File: config.mk
export PLATFORM = ihp-sg13g2
export DESIGN_NAME = lvds_capture_sequencer
export DESIGN_NICKNAME = d
export VERILOG_FILES = /design/src/rtl/lvds_capture_sequencer.sv
export SDC_FILE = /design/constraint.sdc
export NUM_CORES = 1
export LEC_CHECK = 0
export BUFFER_PORTS_ARGS = -buffer_cell sg13g2_buf_4
export CAP_MARGIN = 30
export CORE_MARGIN = 30
export CORE_UTILIZATION = 57
export CTS_CLUSTER_SIZE = 4
export DETAILED_ROUTE_END_ITERATION = 12
export PLACE_DENSITY = 0.82
export SETUP_SLACK_MARGIN = 0.1
export SLEW_MARGIN = 20
export SYNTH_ARGS = -nofsm -noshare
export SYNTH_HDL_FRONTEND = slang
export SYNTH_SLANG_ARGS = --single-unit
File: constraint.sdc
create_clock -name ACLK -period 2.2 [get_ports ACLK]
set_input_delay 0.44 -clock ACLK [delete_from_list [all_inputs] [get_ports ACLK]]
set_output_delay 0.44 -clock ACLK [all_outputs]
set_load 0.01 [all_outputs]
File: src/rtl/lvds_capture_sequencer.sv
// lvds_capture_sequencer: multi-packet capture sequencer for the LVDS ADC receiver.
// Issues start pulses, tracks packet completion, gaps, aborts and timeouts on ACLK.
module lvds_capture_sequencer #(
    parameter int CNT_W = 16,
    parameter int TO_W  = 24
) (
    input  logic             ACLK,
    input  logic             ARESETN,
    input  logic [31:0]      cfg_dsize,
    input  logic [CNT_W-1:0] cfg_npackets,
    input  logic [CNT_W-1:0] cfg_gap,
    input  logic             cfg_test,
    input  logic [TO_W-1:0]  cfg_timeout,
    input  logic             cmd_start,
    input  logic             cmd_abort,
    input  logic             rx_sr_pc,
    output logic             rx_start,
    output logic [31:0]      rx_dsize,
    output logic             rx_test,
    output logic             busy,
    output logic             done,
    output logic [CNT_W-1:0] pkt_cnt,
    output logic             err_timeout,
    output logic             err_cfg
);

    typedef enum logic [2:0] {
        IDLE,
        WAIT_RDY,
        START,
        WAIT_ACK,
        WAIT_PC,
        GAP
    } state_t;

    state_t state_q, state_d;

    logic [31:0]      dsize_q, dsize_d;
    logic             test_q, test_d;
    logic [CNT_W-1:0] npk_q, npk_d;
    logic [CNT_W-1:0] gap_q, gap_d;
    logic [TO_W-1:0]  tmo_q, tmo_d;
    logic [CNT_W-1:0] gcnt_q, gcnt_d;
    logic [TO_W-1:0]  tcnt_q, tcnt_d;
    logic [CNT_W-1:0] pkt_q, pkt_d;
    logic             abp_q, abp_d;
    logic             start_q, start_d;
    logic             busy_q, busy_d;
    logic             done_q, done_d;
    logic             eto_q, eto_d;
    logic             ecfg_q, ecfg_d;

    logic             accept;
    logic             cfg_bad;
    logic             abort_any;
    logic             last_pkt;
    logic             to_hit;
    logic             gap_end;
    logic [CNT_W-1:0] pkt_inc;

    // Abort beats start when both arrive together in IDLE
    assign accept    = cmd_start && !cmd_abort;
    assign cfg_bad   = (cfg_dsize == '0);
    assign abort_any = abp_q || cmd_abort;
    assign pkt_inc   = (&pkt_q) ? pkt_q : pkt_q + 1'b1;
    assign last_pkt  = (npk_q != '0) && (pkt_inc == npk_q);
    assign to_hit    = (tmo_q != '0) && (tcnt_q == tmo_q - 1'b1);
    assign gap_end   = (gcnt_q == gap_q - 1'b1);

    always_ff @(posedge ACLK or negedge ARESETN) begin
        if (!ARESETN) begin
            state_q <= IDLE;
            dsize_q <= '0;
            test_q  <= 1'b0;
            npk_q   <= '0;
            gap_q   <= '0;
            tmo_q   <= '0;
            gcnt_q  <= '0;
            tcnt_q  <= '0;
            pkt_q   <= '0;
            abp_q   <= 1'b0;
            start_q <= 1'b0;
            busy_q  <= 1'b0;
            done_q  <= 1'b0;
            eto_q   <= 1'b0;
            ecfg_q  <= 1'b0;
        end else begin
            state_q <= state_d;
            dsize_q <= dsize_d;
            test_q  <= test_d;
            npk_q   <= npk_d;
            gap_q   <= gap_d;
            tmo_q   <= tmo_d;
            gcnt_q  <= gcnt_d;
            tcnt_q  <= tcnt_d;
            pkt_q   <= pkt_d;
            abp_q   <= abp_d;
            start_q <= start_d;
            busy_q  <= busy_d;
            done_q  <= done_d;
            eto_q   <= eto_d;
            ecfg_q  <= ecfg_d;
        end
    end

    always_comb begin
        state_d = state_q;
        unique case (state_q)
            IDLE: begin
                if (accept && !cfg_bad) state_d = WAIT_RDY;
            end
            WAIT_RDY: begin
                if (cmd_abort)     state_d = IDLE;
                else if (rx_sr_pc) state_d = START;
            end
            START: begin
                state_d = WAIT_ACK;
            end
            WAIT_ACK: begin
                // Receiver still idle: the pulse was missed, send it again
                if (rx_sr_pc) state_d = START;
                else          state_d = WAIT_PC;
            end
            WAIT_PC: begin
                if (rx_sr_pc) begin
                    if (last_pkt || abort_any) state_d = IDLE;
                    else if (gap_q == '0)      state_d = WAIT_RDY;
                    else                       state_d = GAP;
                end else if (to_hit) begin
                    state_d = IDLE;
                end
            end
            GAP: begin
                if (cmd_abort)    state_d = IDLE;
                else if (gap_end) state_d = WAIT_RDY;
            end
            default: state_d = IDLE;
        endcase
    end

    always_comb begin
        dsize_d = dsize_q;
        test_d  = test_q;
        npk_d   = npk_q;
        gap_d   = gap_q;
        tmo_d   = tmo_q;
        pkt_d   = pkt_q;
        eto_d   = eto_q;
        ecfg_d  = ecfg_q;
        abp_d   = abp_q;
        gcnt_d  = '0;
        tcnt_d  = '0;
        start_d = (state_d == START);
        busy_d  = (state_d != IDLE);
        done_d  = (state_q != IDLE) && (state_d == IDLE);

        if (state_q == IDLE) begin
            abp_d = 1'b0;
            if (accept) begin
                dsize_d = cfg_dsize;
                test_d  = cfg_test;
                npk_d   = cfg_npackets;
                gap_d   = cfg_gap;
                tmo_d   = cfg_timeout;
                pkt_d   = '0;
                eto_d   = 1'b0;
                ecfg_d  = cfg_bad;
                done_d  = cfg_bad;
            end
        end

        if ((state_q == START) || (state_q == WAIT_ACK)) begin
            if (cmd_abort) abp_d = 1'b1;
        end

        if (state_q == WAIT_PC) begin
            if (cmd_abort) abp_d = 1'b1;
            tcnt_d = tcnt_q + 1'b1;
            if (rx_sr_pc)    pkt_d = pkt_inc;
            else if (to_hit) eto_d = 1'b1;
        end

        if (state_q == GAP) begin
            gcnt_d = gcnt_q + 1'b1;
        end
    end

    assign rx_start    = start_q;
    assign rx_dsize    = dsize_q;
    assign rx_test     = test_q;
    assign busy        = busy_q;
    assign done        = done_q;
    assign pkt_cnt     = pkt_q;
    assign err_timeout = eto_q;
    assign err_cfg     = ecfg_q;

endmodule
==> results of run 1 <==
worst register-to-register path: cells and delay by family, from the launching register on:
| kind | cells | stage delay (ns) |
|---|---|---|
| buffers and inverters | 1 | 0.12 |
| flip-flops | 1 | 0.23 |
| AND/OR/NAND/NOR | 5 | 1.06 |
| AO/OA/AOI/OAI | 3 | 0.43 |
cell usage in the layout, fill, tap and decap left out, types with 16 or more instances in the layout:
master and count:
nor2_1 90, nand2_1 53, nor4_1 22, o21ai_1 38
dfrbpq_1 154, xnor2_1 47, mux2_1 95, buf_4 151
a21oi_1 20, nand3_1 36, buf_1 76, buf_16 16
xor2_1 37, nand4_1 24, buf_8 33, nor3_1 26
inv_1 38
layout make-up:
cell class | count | area [um^2] | area share
clock buffers | 49 | 1500 | 0.0779
clock inverters | 6 | 32.7 | 0.00169
inverters | 33 | 181 | 0.00940
multi-input cells | 624 | 7250 | 0.375
flip-flops and latches | 154 | 7540 | 0.391
repair buffers | 233 | 2800 | 0.145
logic make-up (layout without fill, tap and decap cells):
kind of cell / after synthesis / after routing / synth area share
flip-flops: 154 / 154 / 0.485
buffers and inverters: 107 / 321 / 0.0500
AO/OA/AOI/OAI: 94 / 94 / 0.0638
AND/OR/NAND/NOR: 351 / 351 / 0.212
XOR/XNOR: 84 / 84 / 0.0784
multiplexers: 95 / 95 / 0.111
registers in the layout, indices dropped and copies added, names as in the netlist:
signal	flops
abp_q	1
err_timeout	1
tcnt_q	24
state_q	3
pkt_cnt	16
err_cfg	1
gcnt_q	16
done	1
tmo_q	24
rx_test	1
rx_start	1
rx_dsize	32
busy	1
npk_q	16
gap_q	16
worst paths after layout:
kind	end	slack [ns]	cells after the start
setup / recovery	done$_DFF_PN0_	0.25	9
hold / removal	npk_q[3]$_DFFE_PN0P_	0.23	3
setup reg to reg	done$_DFF_PN0_	0.25	9
hold reg to reg	pkt_cnt[1]$_DFF_PN0_	0.31	2
max in group asynchronous	rx_dsize[10]$_DFFE_PN0P_	1.31	4
min in group asynchronous	pkt_cnt[12]$_DFF_PN0_	0.42	2
power breakdown:
group | internal [mW] | switching [mW] | total, mW
registers | 5.02 | 0.575 | 5.59
clock network | 2.16 | 0.937 | 3.10
logic | 1.44 | 1.09 | 2.53
total | 8.62 | 2.60 | 11.2
through the flow:
stage	util	instances	cell area, um^2	hold WS, ns
3_5_place_dp	0.661	1038	17700	0.297
6_report	0.721	1099	19300	0.229
4_1_cts	0.719	1093	19200	0.208
3_3_place_gp	0.661	1038	17700	0.282
2_1_floorplan	-	885	15600	0.270
5_1_grt	0.721	1099	19300	0.204
synth_stat cells (20+ instances only):
| master | instances | area share |
|---|---|---|
| nor3_1 | 26 | 0.015 |
| nand3_1 | 36 | 0.021 |
| a21oi_1 | 20 | 0.012 |
| o21ai_1 | 38 | 0.022 |
| nand2_1 | 53 | 0.025 |
| mux2_1 | 95 | 0.11 |
| buf_1 | 60 | 0.028 |
| dfrbpq_1 | 154 | 0.48 |
| inv_1 | 32 | 0.011 |
| nor4_1 | 23 | 0.016 |
| nor2_1 | 90 | 0.042 |
| nand4_1 | 24 | 0.017 |
| xor2_1 | 37 | 0.035 |
| xnor2_1 | 47 | 0.044 |
per-layer routing:
layer | part of all wire | vias to the layer above | track usage
Metal4 | 0.037 | 0 | 0.00204
Metal2 | 0.57 | 3189 | 0.226
Metal3 | 0.40 | 185 | 0.121
Metal5 | 0 | - | 0
Metal1 | - | 3628 | -
what timing repair did:
item,4_1_cts,5_1_grt
endpoints found under the setup margin,0,5
setup buffers,0,6
gates resized for setup,0,1
hold endpoints to repair,0,0
==> flow_metrics.tcl, run 1 <==
set metrics [dict create \
    r2r_start "tmo_q[1]$_DFFE_PN0P_" \
    crit_path_start_kind "flip-flop" \
    antenna_found_initial 0 \
    status "complete, but fails checks" \
    core_um2 26800 \
    cap_viol_max_count 0 \
    violations "max-fanout violations" \
    fin_setup_tns_ns 0 \
    post_drt_wl_per_cell_um 29.6 \
    setup_viol 0 \
    min_from "cfg_npackets[3]" \
    synthesis.area_um2 15600 \
    p_per_area_nw_per_um2 581 \
    cts_max_level 5 \
    synth_seq_cells 154 \
    cp.arrival_ns 2.20 \
    cp_max_fo 8 \
    slew_headroom 0.867 \
    clk_latency_ns 0.37 \
    metal4WireLength_um 1220 \
    drtAntennaViolNets 0 \
    synth_warnings 1 \
    clock-sinks 154 \
    worst_slack_ns 0.245 \
    ys.flop_type "dfrbpq_1" \
    ir_worst_vdd_mv 8.48 \
    area_growth_pct 24.1 \
    netlist_instances 885 \
    p_total_mw 11.2 \
    min_period_ns 1.95 \
    grt_overflow 0 \
    fin_skew_ns 0.00711 \
    nFillCells 1179 \
    grt_use_total 0.0844 \
    synth.avg_cell_area_um2 17.6 \
    drive_above_1_share 0.198 \
    ys_seq_area_frac 0.485 \
    die_area_um2 50700 \
    routed_wl_um 32500 \
    hp-class "in -> reg" \
    cp_num_buf_inv 1 \
    drv_slew 0 \
    initial_core_util 0.581 \
    timing.final.crit_share 0.889 \
    drv_fanout 1 \
    die_w_um 225 \
    drc 0 \
    pin_count 148 \
    grt_pass1_vias 7123 \
    place_ws_ns 0.214 \
    grt_max_degree 17 \
    wl_metal3_um 12900 \
    worst_pin_slew_ns 0.334 \
    gp_congestion 0.525 \
    root_buffer "buf_8" \
    tapCellCount 0 \
    hold_buffers 0 \
    cts_buffer_depth 3 \
    critical_path.top_delay_family "simple AND/OR/NAND/NOR gates" \
    die-height_um 225 \
    cts_tree "done" \
    crit_start "tmo_q[1]$_DFFE_PN0P_" \
    max_stage_delay_ns 0.29 \
    leakagePower_nw 616 \
    grt_pass1_wl_um 49800 \
    hold_viol_final 0 \
    path_cells "nor3_2, nand3_1, or3_1, a221oi_1, and4_1, nand4_1, buf_2, a221oi_1, a21o_1" \
    wl_metal2_um 18400 \
    cp_data_required_time_ns 2.45 \
    portBuffers 147 \
    timing.critical_path.mode_cell "a221oi_1" \
    cpMaxStageDelayCell "nand3_1" \
    syn-num-nets 979 \
    fmaxAchievable_ghz 0.512 \
    avgViaCountPerCell 6.37 \
    dr.pass1.iters 4 \
    drtIter0Drc 365 \
    nets 1189 \
    via_count 7002 \
    dp_hpwl_um 26000 \
    yosysUniqueCellTypes 33 \
    n_antenna_cell 0 \
    crit_path_end_kind "flip-flop" \
    grt_setup_unrepaired "false" \
    rows 43 \
    cts.reportedPaths.clkPinSlew_ns 0.03 \
    cts_made_buffers 49 \
    worst-setup-path-type "reg -> reg" \
]
(Power assumes the default switching activity.)
==> inputs of run 2 (changes only) <==
ABC_AREA = 1   (was default)
PLACE_DENSITY = 0.83   (was 0.82)
==> flow_metrics.tcl, run 2 <==
set metrics [dict create \
    status "complete, but fails checks" \
    violations "max-fanout violations, negative setup slack" \
    synthesis.area_um2 14300 \
    p_per_area_nw_per_um2 556 \
    dpl_cell_area_um2 16800 \
    portBuffers 147 \
    yosysTopAreaCell "dfrbpq_1" \
    leakagePower_nw 505 \
    grt_pass1_vias 6836 \
    worst_slack_ns -0.130 \
    grt_use_total 0.0833 \
    ys_top_cells_by_area "dfrbpq_1 (53%), mux2_1 (8.3%), xnor2_1 (6.7%)" \
    ys.flop_type "dfrbpq_1" \
    gp_congestion 0.610 \
    worst-setup-path-type "reg -> reg" \
    clk_latency_ns 0.37 \
    antenna_found_initial 0 \
    die_area_um2 47700 \
    path_cells "nand2_2, nor3_2, nand4_1, nor3_2, nand4_1, buf_2, nor2_2, nand3_1, nand2_1, buf_1, buf_1, buf_1, buf_1, buf_1, buf_1, buf_1, buf_1, buf_1, buf_1, buf_1, buf_1, and2_1" \
    drtAntennaViolNets 0 \
    cts_made_buffers 49 \
    timing.critical_path.mode_cell "buf_1" \
    cp.arrival_ns 2.58 \
    dr.pass1.iters 5 \
    drtIter0Drc 326 \
    drv_slew 0 \
    cap_viol_max_count 0 \
    hold_viol_final 0 \
    routed_wl_um 30600 \
    whs_ns 0.246 \
    top_layer "Metal4" \
    syn-num-nets 936 \
    timing.final.crit_share 1.06 \
    n_antenna_cell 0 \
    critical_path.top_delay_family "simple AND/OR/NAND/NOR gates" \
    ys_seq_area_frac 0.528 \
    via_count 6763 \
    drc 0 \
    die_w_um 218 \
    hp-class "in -> reg" \
    yosysUniqueCellTypes 31 \
    core_um2 24500 \
    synth_seq_cells 154 \
    cts.reportedPaths.clkPinSlew_ns 0.03 \
    die-height_um 218 \
    crit_path_end_kind "flip-flop" \
    grt_pass1_wl_um 45900 \
    largest_register_ffs 32 \
    fmaxAchievable_ghz 0.429 \
    seq_area_um2 7560 \
    initial_core_util 0.584 \
    area_growth_pct 33.9 \
    netlist_instances 842 \
    pin_count 148 \
    setup_viol 6 \
    cts_tree "done" \
    fin_util 0.781 \
    rows 41 \
    max_stage_delay_ns 0.19 \
    clock-sinks 154 \
    avgViaCountPerCell 5.70 \
    root_buffer "buf_8" \
    drive_above_1_share 0.250 \
    synth_warnings 1 \
    nets 1277 \
    cp_num_buf_inv 13 \
    slew_headroom 0.876 \
    cpMaxStageDelayCell "nand4_1" \
    grt_overflow 0 \
    tapCellCount 0 \
    post_drt_wl_per_cell_um 25.8 \
    dp_hpwl_um 22900 \
    multi_input_area_um2 6100 \
    ir_worst_vdd_mv 22.9 \
    cts_max_level 5 \
    worst_pin_slew_ns 0.311 \
    grt_setup_unrepaired "true" \
    yosysMostFrequentCell "dfrbpq_1" \
    min_period_ns 2.33 \
    cts_buffer_depth 3 \
    metal4WireLength_um 901 \
    grt_max_degree 17 \
    mostFrequentLayoutCells "buf_1 (155), buf_4 (150), dfrbpq_1 (147), inv_1 (97), nor2_1 (81)" \
    drv_fanout 1 \
    wl_metal3_um 13500 \
    crit_path_start_kind "flip-flop" \
    cp_data_required_time_ns 2.45 \
    synth.avg_cell_area_um2 17.0 \
    fin_skew_ns 0.00506 \
    synth.top_cell.area_share 0.528 \
    design_area_um2 19100 \
    synthTopCellsByCount "dfrbpq_1 (154), inv_1 (95), nor2_1 (94), nand2_1 (86), xnor2_1 (66)" \
    wl_metal2_um 16100 \
    layout_commonest_cell "buf_1" \
    nFillCells 943 \
    cp_max_fo 3 \
]
run 2: cell count changes after synthesis, sizes merged, moves of 12 or more:
cell,change
a21o,-12
a221oi,-13
buf,-49
inv,+63
mux2,-30
nand2,+54
nand4,-15
nor2,+19
nor3,+26
nor4,-19
or3,-13
xnor2,+19
xor2,-30
run 2: cell type report:
class | count | share of cell area
clock inverter | 6 | 0.00171
multi-input combinational | 567 | 0.319
inverter | 96 | 0.0278
clock buffer | 49 | 0.0787
sequential | 154 | 0.395
timing repair buffer | 315 | 0.177
run 2: metrics by stage:
stage | worst slack (ns) | total power, mW | setup TNS [ns] | std cells
3_3_place_gp | 0.0745 | 7.41 | 0 | 1051
6_report | -0.130 | 10.6 | -0.439 | 1187
5_1_grt | -0.286 | 11.0 | -1.56 | 1187
4_1_cts | 0.0659 | 10.6 | 0 | 1148
3_5_place_dp | -0.0755 | 7.47 | -0.0763 | 1051
2_1_floorplan | 0.0617 | 6.54 | 0 | 842
run 2: power by group:
part	total (mW)	switching [mW]	internal, mW
sequential	5.36	0.400	4.95
combinational	2.16	0.947	1.21
clock	3.11	0.953	2.16
run 2: worst paths after layout:
kind	start	to	slack, ns	depth (start not counted)
max in group asynchronous	ARESETN	npk_q[0]$_DFFE_PN0P_	1.26	4
min in group asynchronous	ARESETN	gcnt_q[11]$_DFF_PN0_	0.29	1
min reg2reg	gcnt_q[0]$_DFF_PN0_	gcnt_q[0]$_DFF_PN0_	0.29	1
min	cfg_timeout[5]	tmo_q[5]$_DFFE_PN0P_	0.25	3
max	pkt_cnt[1]$_DFF_PN0_	pkt_cnt[15]$_DFF_PN0_	-0.13	22
max reg2reg	pkt_cnt[1]$_DFF_PN0_	pkt_cnt[15]$_DFF_PN0_	-0.13	22
run 2: tightest hold or removal path, delay by kind of cell:
kind,cells,cell delay [ns]
buf+inv,1,0.06
simple gates,1,0.05
compound gates,1,0.03
run 2: timing repair:
item / 4_1_cts / 5_1_grt
endpoints found under the setup margin: 6 / 15
hold buffers: 0 / 0
setup buffers: 42 / 39
gates cloned: 0 / 0
pin swaps: 17 / 28
gates resized for setup: 10 / 37
run 2: cells by family (layout without fill, tap and decap cells):
family	Yosys count	in the layout	share of synthesized area
XOR/XNOR	73	73	0.0742
AND/OR/NAND/NOR	369	369	0.224
buffers and inverters	121	466	0.0522
flip-flops	154	154	0.528
multiplexers	65	65	0.0826
AO/OA/AOI/OAI	60	60	0.0389
run 2: metal layers:
layer   vias up  global-route usage
Metal4        0            0.000182
Metal3      161               0.133
Metal2     3060               0.208
Metal5        -                   0
Metal1     3542                   -
